<file path="src/rtl/me_pkg.sv">
// Shared constants and types for the motion-estimation memory loader.
package me_pkg;

  localparam int unsigned DATA_WIDTH      = 8;
  localparam int unsigned RB_ROW_LEN      = 16;
  localparam int unsigned SW_ROW_LEN      = 31;
  localparam int unsigned RB_MEMORY_DEPTH = RB_ROW_LEN * RB_ROW_LEN;
  localparam int unsigned SW_MEMORY_DEPTH = SW_ROW_LEN * SW_ROW_LEN;
  localparam int unsigned RB_ADDR_WIDTH   = $clog2(RB_MEMORY_DEPTH);
  localparam int unsigned SW_ADDR_WIDTH   = $clog2(SW_MEMORY_DEPTH);
  localparam int unsigned CU_RUN_CYCLES   = 4096;
  localparam int unsigned RUN_CNT_WIDTH   = $clog2(CU_RUN_CYCLES + 1);

  typedef enum logic [1:0] {
    IDLE    = 2'd0,
    LOAD_RB = 2'd1,
    LOAD_SW = 2'd2,
    RUN     = 2'd3
  } loader_state_e;

endpackage

</file>
<file path="src/rtl/me_mem_loader.sv">
// Streams one reference block and one search window into their memories,
// then restarts and enables the motion-estimation control unit.
module me_mem_loader
  import me_pkg::*;
(
  input  logic                     in_clk,
  input  logic                     in_rst,
  input  logic                     in_start,
  input  logic                     in_abort,
  input  logic [DATA_WIDTH-1:0]    in_pix_data,
  input  logic                     in_pix_valid,
  output logic                     out_pix_ready,
  output logic                     out_rb_write_ena,
  output logic [RB_ADDR_WIDTH-1:0] out_rb_write_addr,
  output logic [DATA_WIDTH-1:0]    out_rb_write_data,
  output logic                     out_sw_write_ena,
  output logic [SW_ADDR_WIDTH-1:0] out_sw_write_addr,
  output logic [DATA_WIDTH-1:0]    out_sw_write_data,
  output logic                     out_busy,
  output logic                     out_load_done,
  output logic                     out_cu_rst,
  output logic                     out_cu_ena
);

  loader_state_e state, state_next;

  logic [RB_ADDR_WIDTH-1:0] rb_cnt;
  logic [SW_ADDR_WIDTH-1:0] sw_cnt;
  logic [RUN_CNT_WIDTH-1:0] run_cnt;

  logic xfer, rb_last, sw_last, run_last, rb_entry;

  // Ready is combinational so an aborting cycle can never accept a beat.
  always_comb begin
    out_pix_ready = ((state == LOAD_RB) || (state == LOAD_SW)) && !in_abort;
    xfer          = in_pix_valid && out_pix_ready;
    rb_last       = (rb_cnt == RB_ADDR_WIDTH'(RB_MEMORY_DEPTH - 1));
    sw_last       = (sw_cnt == SW_ADDR_WIDTH'(SW_MEMORY_DEPTH - 1));
    run_last      = out_cu_ena && (run_cnt == RUN_CNT_WIDTH'(CU_RUN_CYCLES - 1));
    rb_entry      = (state == IDLE) && (state_next == LOAD_RB);
  end

  always_comb begin
    state_next = state;
    if (in_abort) begin
      state_next = IDLE;
    end else begin
      unique case (state)
        IDLE:    if (in_start)         state_next = LOAD_RB;
        LOAD_RB: if (xfer && rb_last)  state_next = LOAD_SW;
        LOAD_SW: if (xfer && sw_last)  state_next = RUN;
        RUN:     if (run_last)         state_next = IDLE;
        default:                       state_next = IDLE;
      endcase
    end
  end

  always_ff @(posedge in_clk) begin
    if (in_rst) state <= IDLE;
    else        state <= state_next;
  end

  // Address counters, write ports, handshake pulses and run window.
  always_ff @(posedge in_clk) begin
    if (in_rst) begin
      rb_cnt            <= '0;
      sw_cnt            <= '0;
      run_cnt           <= '0;
      out_rb_write_ena  <= 1'b0;
      out_rb_write_addr <= '0;
      out_rb_write_data <= '0;
      out_sw_write_ena  <= 1'b0;
      out_sw_write_addr <= '0;
      out_sw_write_data <= '0;
      out_busy          <= 1'b0;
      out_load_done     <= 1'b0;
      out_cu_rst        <= 1'b0;
      out_cu_ena        <= 1'b0;
    end else begin
      out_rb_write_ena <= (state == LOAD_RB) && xfer;
      out_sw_write_ena <= (state == LOAD_SW) && xfer;
      out_load_done    <= (state == LOAD_SW) && xfer && sw_last;
      out_cu_rst       <= (state == LOAD_SW) && xfer && sw_last;
      out_cu_ena       <= (state == RUN) && !in_abort && !run_last;
      out_busy         <= (state_next != IDLE);

      if (rb_entry) begin
        rb_cnt <= '0;
        sw_cnt <= '0;
      end else begin
        if ((state == LOAD_RB) && xfer && !rb_last) rb_cnt <= rb_cnt + RB_ADDR_WIDTH'(1);
        if ((state == LOAD_SW) && xfer && !sw_last) sw_cnt <= sw_cnt + SW_ADDR_WIDTH'(1);
      end

      if ((state == LOAD_RB) && xfer) begin
        out_rb_write_addr <= rb_cnt;
        out_rb_write_data <= in_pix_data;
      end
      if ((state == LOAD_SW) && xfer) begin
        out_sw_write_addr <= sw_cnt;
        out_sw_write_data <= in_pix_data;
      end

      if (state != RUN)    run_cnt <= '0;
      else if (out_cu_ena) run_cnt <= run_cnt + RUN_CNT_WIDTH'(1);
    end
  end

endmodule
</file>
<file path="config.mk">
export PLATFORM = ihp-sg13g2
export DESIGN_NAME = me_mem_loader
export DESIGN_NICKNAME = d
export VERILOG_FILES = /design/src/rtl/me_pkg.sv /design/src/rtl/me_mem_loader.sv
export SDC_FILE = /design/constraint.sdc
export NUM_CORES = 1
export LEC_CHECK = 0
export ABC_CLOCK_PERIOD_IN_PS = 1300
export BUFFER_PORTS_ARGS = -buffer_cell sg13g2_buf_4
export CORE_UTILIZATION = 56
export DETAILED_ROUTE_END_ITERATION = 10
export PLACE_DENSITY = 0.88
export RECOVER_POWER = 50
export SYNTH_ARGS = -nofsm -noshare
export SYNTH_HDL_FRONTEND = slang
export SYNTH_SLANG_ARGS = --single-unit
</file>
<file path="constraint.sdc">
create_clock -name in_clk -period 1.3 [get_ports in_clk]
set_input_delay 0.195 -clock in_clk [delete_from_list [all_inputs] [get_ports in_clk]]
set_output_delay 0.195 -clock in_clk [all_outputs]
set_load 0.02 [all_outputs]
</file>
==> results.tsv, run 1 <==
metric	value	unit
post-route-period-util	93.24	%
synthToLayoutAreaGrowth	24.67	%
crit_arrival	1.02	ns
start_util	57.61	%
switching_share	14.52	%
clkTransAtPathRegs	0.03	ns
timing.rr.start	state[0]	
tns	0	ns
fin_skew	0.005112	ns
cts_buffers	17	
ioPinCount	54	
whs	0.04118	ns
yosysTopAreaCell	dfrbpq_1	
synth-xor-area-share	4.762	%
cts_setup_buffers	0	
cts_max_level	4	
die_area	0.01941	mm²
r2r_slack	0.18	ns
syn_inst	353	
p_leak	222.2	nW
highest_layer	Metal5	
ys_types	34	
status	complete, but fails checks	
synth_compound_area_share	6.548	%
portBuffers	53	
failed_checks	fanout limit	
cp.required	1.11	ns
r2r_cells	5	
num_vias	2830	
tritoncts	built	
synth_comb_area_leader	simple AND/OR/NAND/NOR gates	
cts_root_buf	buf_4	
seqPwrFrac	64.5	%
cts.sinks	72	
synth_top_cell_area_share	57.86	%
drive_gt1_share	7.379	%
critPathKind	register to output pin	
drt_iter0_drc	226	
grt_pass1_vias	2828	
synth.avg_cell_area	17.27	µm²
maxSlewViolCount	0	
viasPerCell	5.495	
dp_hpwl	8.331	mm
p_int	3.988	mW
gp_congestion	0.4628	
crit_fanout	6	
rows	27	
finalSetupViolations	0	
hold-path-endpoint	out_sw_write_data[7]	
grt_max_degree	17	
combPwrFrac	2.5	%
worstPathCellList	buf_2 > nand2b_2 > a21oi_1 > buf_4	
slowest_stage	dfrbpq_1	
seq_area_frac_synth	57.86	%
diodes	0	
synthSimpleGateAreaFrac	26.01	%
metal4_length	380	µm
drt_wl_total	10.83	mm
min_period	1.212	ns
gr-total-overflow	0	
hold_start	in_pix_data[7]	
nWellTaps	0	
worst_slew_pin_slew	0.2333	ns
peakVddDrop	6.138	mV
synth_common_cells	nand2_1, dfrbpq_1, a21oi_1	
ant_nets	0	
critPathMaxStageDelay	0.21	ns
crit_path_end_kind	output pin	
grt_pass1_wl	17.75	mm
yosys_register_bits	72	
clk_latency	0.33	ns
fp.dieW	139.3	µm
fillCellCount	490	
core	0.01058	mm²
hold_class	input pin to register	
yosys.cell_count.top_type	nand2_1	
final_core_util	71.83	%
syn_area	0.006096	mm²
drv_fanout	1	
multi_input_area	0.002350	mm²
rsz0062_at_grt	no	
muxShareOfSynthArea	1.190	%
regArea	0.003527	mm²
r2r_end	sw_cnt[6]	
route.metal3.wl	4.023	mm
yosys_warnings	1	
routedLengthmetal2	6.417	mm
die_h	139.3	µm
synthTopCellsByArea	dfrbpq_1, nand2_1, a21oi_1	
nets	522	
relSlewSlack	90.70	%
ys.flop_type	dfrbpq_1	
drtPass1Iterations	4	
wl_per_cell	21.04	µm
p_sw	0.6776	mW
hold_depth	3	
finalHoldViolCount	0	
p_clk_share	33.0	%
p_per_area	613.9	mW/mm²
grt_use_total	8.094	%
antenna_found_initial	0	
clk_path_buf_depth	2	
maxCapViolCount	0	
start_kind	register	
fmax	0.8250	GHz
drc	0	
## cells by family after synthesis
kind of cell | count (synthesis)
buffers and inverters | 29
AND/OR/NAND/NOR | 183
other | 1
flip-flops | 72
AO/OA/AOI/OAI | 44
multiplexers | 4
XOR/XNOR | 20
## worst max-delay path: cells and delay by family (launching register included)
kind                   cells  cell delay (ns)
AO/OA/AOI/OAI              1             0.09
buffers and inverters      2             0.25
AND/OR/NAND/NOR            1             0.13
flip-flops                 1             0.21
## how the worst max path moves through the flow
stage,from,end,cells past startpoint
after floorplan,out_cu_ena,state[0],4
after global placement,in_abort,out_rb_write_data[1],7
after detailed placement,in_abort,out_sw_write_data[4],7
after CTS,state[1],out_pix_ready,4
after global routing,state[1],out_pix_ready,4
final,state[1],out_pix_ready,4
## flip-flops by register name, indices dropped and copies added, names as in the netlist
name,flops
out_cu_rst,1
out_rb_write_data,8
out_sw_write_addr,10
state,2
rb_cnt,8
run_cnt,13
out_sw_write_ena,1
sw_cnt,10
out_rb_write_ena,1
out_busy,1
out_cu_ena,1
out_sw_write_data,8
out_rb_write_addr,8
## final cells by class
cell class | instances | area share (%)
inverters | 12 | 0.8594
repair buffers | 83 | 9.215
clock inverters | 8 | 0.5729
tie cells | 72 | 6.875
flip-flops and latches | 72 | 46.41
clock buffers | 17 | 5.156
multi-input cells | 251 | 30.91
## layout by cell type (no fill, tap or decap), types with 3 or more instances in the layout
cell type  Yosys  routed
or2_1          3       3
nor4_1        11      11
nand3_1       13      13
buf_8          1      16
nand2_1       76      76
tiehi          1      72
inv_1         12      20
xnor2_1       12      12
buf_1         14      69
a21oi_1       42      42
dfrbpq_1      72      72
nand4_1        6       6
mux2_1         4       4
or4_1          4       4
nor3_1        19      19
buf_4          1      13
nor2_1        28      29
nor2b_1        5       5
xor2_1         8       8
## power groups by stage
stage	combinational (mW)	clock, mW	sequential [mW]
after floorplan	0.0677	0	3.04
after global placement	0.113	0	3.04
after detailed placement	0.115	0	3.04
after CTS	0.116	1.57	3.01
after global routing	0.133	1.67	3.01
final	0.118	1.54	3.01
## stage by stage
step	instance area (µm²)	cells	power (mW)	setup WS, ns
6_report	7601	515	4.666	0.08792
5_1_grt	7601	515	4.812	0.01207
4_1_cts	7878	514	4.695	0.02364
3_5_place_dp	7443	489	3.155	0.1179
3_3_place_gp	7443	489	3.152	0.1534
2_1_floorplan	6612	424	3.109	0.08390
## per-layer routing
metal | up-vias | track usage [%]
Metal5 | - | 0
Metal4 | 2 | 0
Metal3 | 79 | 10.77
Metal1 | 1496 | -
Metal2 | 1253 | 23.19
## timing repair
item                                   4_1_cts  5_1_grt
hold buffers                                 0        1
endpoints found under the hold margin        0        1
resized for setup                            0        2
setup endpoints to repair                    0        1
Note: power is estimated with default switching activity, not from simulation.
==> inputs of run 2 (changes only) <==
- HOLD_SLACK_MARGIN: default -> 0.12
==> run 2 against run 1 <==
Against the previous run: the run still ends with fanout limit unresolved; via count up 4.6%; sequential share of layout area down 1.0 points; die area unchanged; combinational power is 19% higher; fmax is 5.4% lower; global-route usage rose by 0.50 points; critical path type is now input pin to register; largest cell class unchanged; largest power group unchanged.
==> results.tsv, run 2 (synthesized netlist as in run 1, its figures left out) <==
metric	value	unit
diodes	0	
fmax	0.7808	GHz
drt_iter0_drc	269	
finalHoldViolCount	0	
gp_congestion	0.4628	
regMostFlops	run_cnt	
drtPass1Iterations	4	
critPathKind	input pin to register	
slowest_stage	dlygate4sd3_1	
ant_nets	0	
clk_path_buf_depth	2	
p_per_area	604.9	mW/mm²
grt_use_total	8.597	%
post-route-period-util	98.52	%
clkTransAtPathRegs	0.04	ns
final_common_cell	nand2_1	
drt_wl_total	11.62	mm
critPathMaxStageDelay	0.36	ns
wl_per_cell	22.14	µm
crit_arrival	1.48	ns
core	0.01058	mm²
start_kind	input pin	
viasPerCell	5.638	
hold_class	input pin to register	
grt_max_degree	17	
drive_gt1_share	7.429	%
cts_root_buf	buf_4	
final_cell_mix	nand2_1, dfrbpq_1, tiehi	
failed_checks	fanout limit	
finalSetupViolations	0	
worstPathCellList	dlygate4sd3_1 > buf_4 > nand2b_1 > buf_1 > nor2_2 > buf_1 > nand2_1 > a21oi_1	
dpl.cell_count	489	
path_buf_inv	4	
fin_cells	525	
crit_path_end_kind	register	
p_leak	216.8	nW
grt_pass1_vias	2894	
crit_fanout	8	
cp.required	1.50	ns
tns	0	ns
dpl_cell_area	0.007443	mm²
grt_pass1_wl	18.73	mm
ioPinCount	54	
die_h	139.3	µm
die_area	0.01941	mm²
antenna_found_initial	0	
dp_hpwl	8.331	mm
portBuffers	53	
largest_reg_flops	13	
finish.instance_area	0.007767	mm²
gr-total-overflow	0	
start_util	57.61	%
status	complete, but fails checks	
drc	0	
relSlewSlack	90.38	%
tritoncts	built	
rows	27	
drv_fanout	1	
nWellTaps	0	
cp_top_family	buffers and inverters	
maxCapViolCount	0	
worst_slew_pin_slew	0.2413	ns
fp.dieW	139.3	µm
maxSlewViolCount	0	
min_period	1.281	ns
top_regs	run_cnt: 13 flops, out_sw_write_addr: 10 flops, sw_cnt: 10 flops	
synthToLayoutAreaGrowth	27.41	%
rsz0062_at_grt	no	
cts_buffers	17	
cts_max_level	4	
fin_skew	0.009175	ns
peakVddDrop	6.108	mV
nets	532	
num_vias	2960	
crit_path_frequent_cell	buf_1	
cts.sinks	72	
clk_latency	0.34	ns
==> run 2: changes by cell type in the layout (fill, tap and decap cells not counted) <==
cell           previous run  this run
nor2_2                    1         2
nor2_1                   29        28
dlygate4sd3_1             1        11
==> run 2: through the flow <==
stage          setup slack [ns]  util [%]  hold slack, ns  power (mW)
2_1_floorplan           0.08390         -          0.2823       3.109
3_3_place_gp             0.1534     70.34          0.2882       3.152
3_5_place_dp             0.1179     70.34          0.2887       3.155
4_1_cts                 0.02364     76.15          0.2195       4.716
5_1_grt                0.006253     73.41          0.2169       4.847
6_report                0.01921     73.41          0.2289       4.698
==> run 2: where the power goes <==
part	total [mW]	switching [mW]	internal, mW
clock	1.55	0.605	0.945
sequential	3.01	0.00324	3.01
combinational	0.140	0.0860	0.0542
total	4.70	0.694	4.00
==> run 2: cell type report <==
| class | count | area [µm²] |
|---|---|---|
| Fill cell | 471 | 2814 |
| Clock inverter | 8 | 43.55 |
| Timing Repair Buffer | 93 | 863.7 |
| Sequential cell | 72 | 3527 |
| Multi-Input combinational cell | 251 | 2353 |
| Clock buffer | 17 | 391.9 |
| Tie cell | 72 | 522.5 |
| Inverter | 12 | 65.32 |
==> run 2: worst reg2reg max path: cells and delay by family (launching register included) <==
| family | cells | stage delay (ns) |
|---|---|---|
| simple gates | 3 | 0.46 |
| flops | 1 | 0.21 |
| buf+inv | 2 | 0.34 |
==> run 2: repair_timing <==
action	4_1_cts	5_1_grt
endpoints found under the hold margin	21	0
resized for setup	0	2
setup endpoints to repair	0	1
setup buffers	0	0
hold buffers	11	0
==> run 2: routing by layer <==
metal / routed length, µm / part of all wire, % / global-route usage (%)
Metal5: 38 / 0.33 / 0
Metal3: 4186 / 36 / 11.06
Metal4: 530 / 4.6 / 0
Metal2: 6866 / 59 / 25.14
==> run 2: worst paths after layout <==
check,endpoint,from,depth (start not counted),slack [ns]
min,out_sw_write_addr[0],in_pix_valid,4,0.23
min reg2reg,out_rb_write_addr[5],out_rb_write_addr[5],2,0.29
max,out_sw_write_data[4],in_abort,8,0.02
max reg2reg,sw_cnt[6],state[0],5,0.17
==> inputs of run 3 (changes only) <==
- MAX_ROUTING_LAYER: default -> Metal4
==> run 3 against run 2 <==
Against the previous run: the run still ends with fanout limit unresolved; clock power hardly changed; first-iteration DRC count is 0.74% higher; flip-flop and latch count stayed put; die area stayed put; clock-buffer cell count stayed put; critical path type unchanged; largest cell class unchanged; largest power group unchanged; highest routed layer is now Metal4.
==> results.tsv, run 3 (synthesized netlist as in run 1, its figures left out) <==
metric	value	unit
relSlewSlack	90.24	%
final_cell_mix	nand2_1, dfrbpq_1, tiehi	
viasPerCell	5.665	
route.metal3.wl	4.236	mm
routedLengthmetal2	6.879	mm
grt_use_total	11.98	%
nWellTaps	0	
crit_fanout	8	
regMostFlops	run_cnt	
worst_slew_pin_slew	0.2448	ns
maxCapViolCount	0	
combPwrFrac	3.0	%
drt_wl_total	11.63	mm
start_util	57.61	%
crit_path_end_kind	register	
antenna_found_initial	0	
metal4_length	510	µm
die_h	139.3	µm
cts_buffers	17	
num_vias	2974	
cts_max_level	4	
clk_latency	0.34	ns
clkTransAtPathRegs	0.03	ns
drc	0	
start_kind	input pin	
clk_path_buf_depth	2	
p_int	4.004	mW
finalSetupViolations	0	
tns	0	ns
critPathKind	input pin to register	
fin_skew	0.007540	ns
dpl_cell_area	0.007443	mm²
crit_arrival	1.45	ns
cts_setup_buffers	0	
maxSlewViolCount	0	
seqPwrFrac	64.0	%
status	complete, but fails checks	
p_leak	216.8	nW
drt_iter0_drc	271	
synthToLayoutAreaGrowth	27.44	%
gp_congestion	0.5683	
finalHoldViolCount	0	
nets	532	
wl_per_cell	22.14	µm
post-route-period-util	96.35	%
grt_max_degree	17	
cts.sinks	72	
finish.instance_area	0.007769	mm²
rows	27	
grt_pass1_wl	18.78	mm
core	0.01058	mm²
dp_hpwl	8.331	mm
portBuffers	53	
peakVddDrop	6.133	mV
cts_root_buf	buf_4	
whs	0.2272	ns
fmax	0.7983	GHz
failed_checks	fanout limit	
fp.dieW	139.3	µm
p_per_area	605.3	mW/mm²
largest_reg_flops	13	
final_common_cell	nand2_1	
top_regs	run_cnt: 13 flops, out_sw_write_addr: 10 flops, sw_cnt: 10 flops	
ioPinCount	54	
diodes	0	
die_area	0.01941	mm²
min_period	1.253	ns
ant_nets	0	
cp.required	1.50	ns
hold_class	input pin to register	
drtPass1Iterations	7	
drv_fanout	1	
p_sw	0.6980	mW
p_clk_share	33.0	%
gr-total-overflow	0	
tritoncts	built	
rsz0062_at_grt	no	
grt_pass1_vias	2912	
drive_gt1_share	7.619	%
final_core_util	73.42	%
switching_share	14.84	%
[run 3: timing repair]
item / CTS / global route
setup endpoints to repair: 0 / 2
hold buffers: 11 / 0
endpoints found under the hold margin: 21 / 0
gates resized for setup: 0 / 3
[run 3: per-stage QoR]
step	worst slack (ns)	instances	power (mW)
2_1_floorplan	0.08390	424	3.109
3_3_place_gp	0.1534	489	3.152
3_5_place_dp	0.1179	489	3.155
4_1_cts	0.02364	525	4.716
5_1_grt	0.004710	525	4.846
6_report	0.04740	525	4.702
[run 3: power groups by stage]
| stage | registers (mW) | logic (mW) | clock network [mW] |
|---|---|---|---|
| after detailed placement | 3.04 | 0.115 | 0 |
| after global routing | 3.01 | 0.155 | 1.69 |
| after CTS | 3.01 | 0.137 | 1.57 |
| final | 3.01 | 0.140 | 1.55 |
| after floorplan | 3.04 | 0.0677 | 0 |
| after global placement | 3.04 | 0.113 | 0 |
[run 3: worst max-delay path: stages]
cell and delay (ns):
dlygate4sd3_1 0.36, buf_4 0.09, nand2b_1 0.12, buf_1 0.18, nor2_2 0.15, buf_1 0.19, nand2_1 0.09, a21oi_1 0.08
[run 3: worst paths after layout]
kind / startpoint / endpoint / slack (ns) / cells after the start
worst max-delay path: in_abort / out_rb_write_data[5] / 0.05 / 8
worst min-delay path: in_pix_valid / out_sw_write_addr[0] / 0.23 / 4
worst max register to register: state[0] / sw_cnt[6] / 0.17 / 5
worst min register to register: out_rb_write_addr[5] / out_rb_write_addr[5] / 0.29 / 2
[run 3: layer usage]
layer | up-vias | track usage, % | part of all wire [%]
Metal1 | 1518 | - | -
Metal5 | - | - | 0
Metal2 | 1345 | 25.28 | 59
Metal3 | 111 | 10.97 | 36
Metal4 | 0 | 0 | 4.4
[run 3: layout make-up]
type                    count  area [µm²]
clock buffers              17       391.9
clock inverters             8       43.55
fillers                   470        2812
inverters                  12       65.32
multi-input cells         251        2353
flip-flops and latches     72        3527
tie cells                  72       522.5
repair buffers             93       865.5
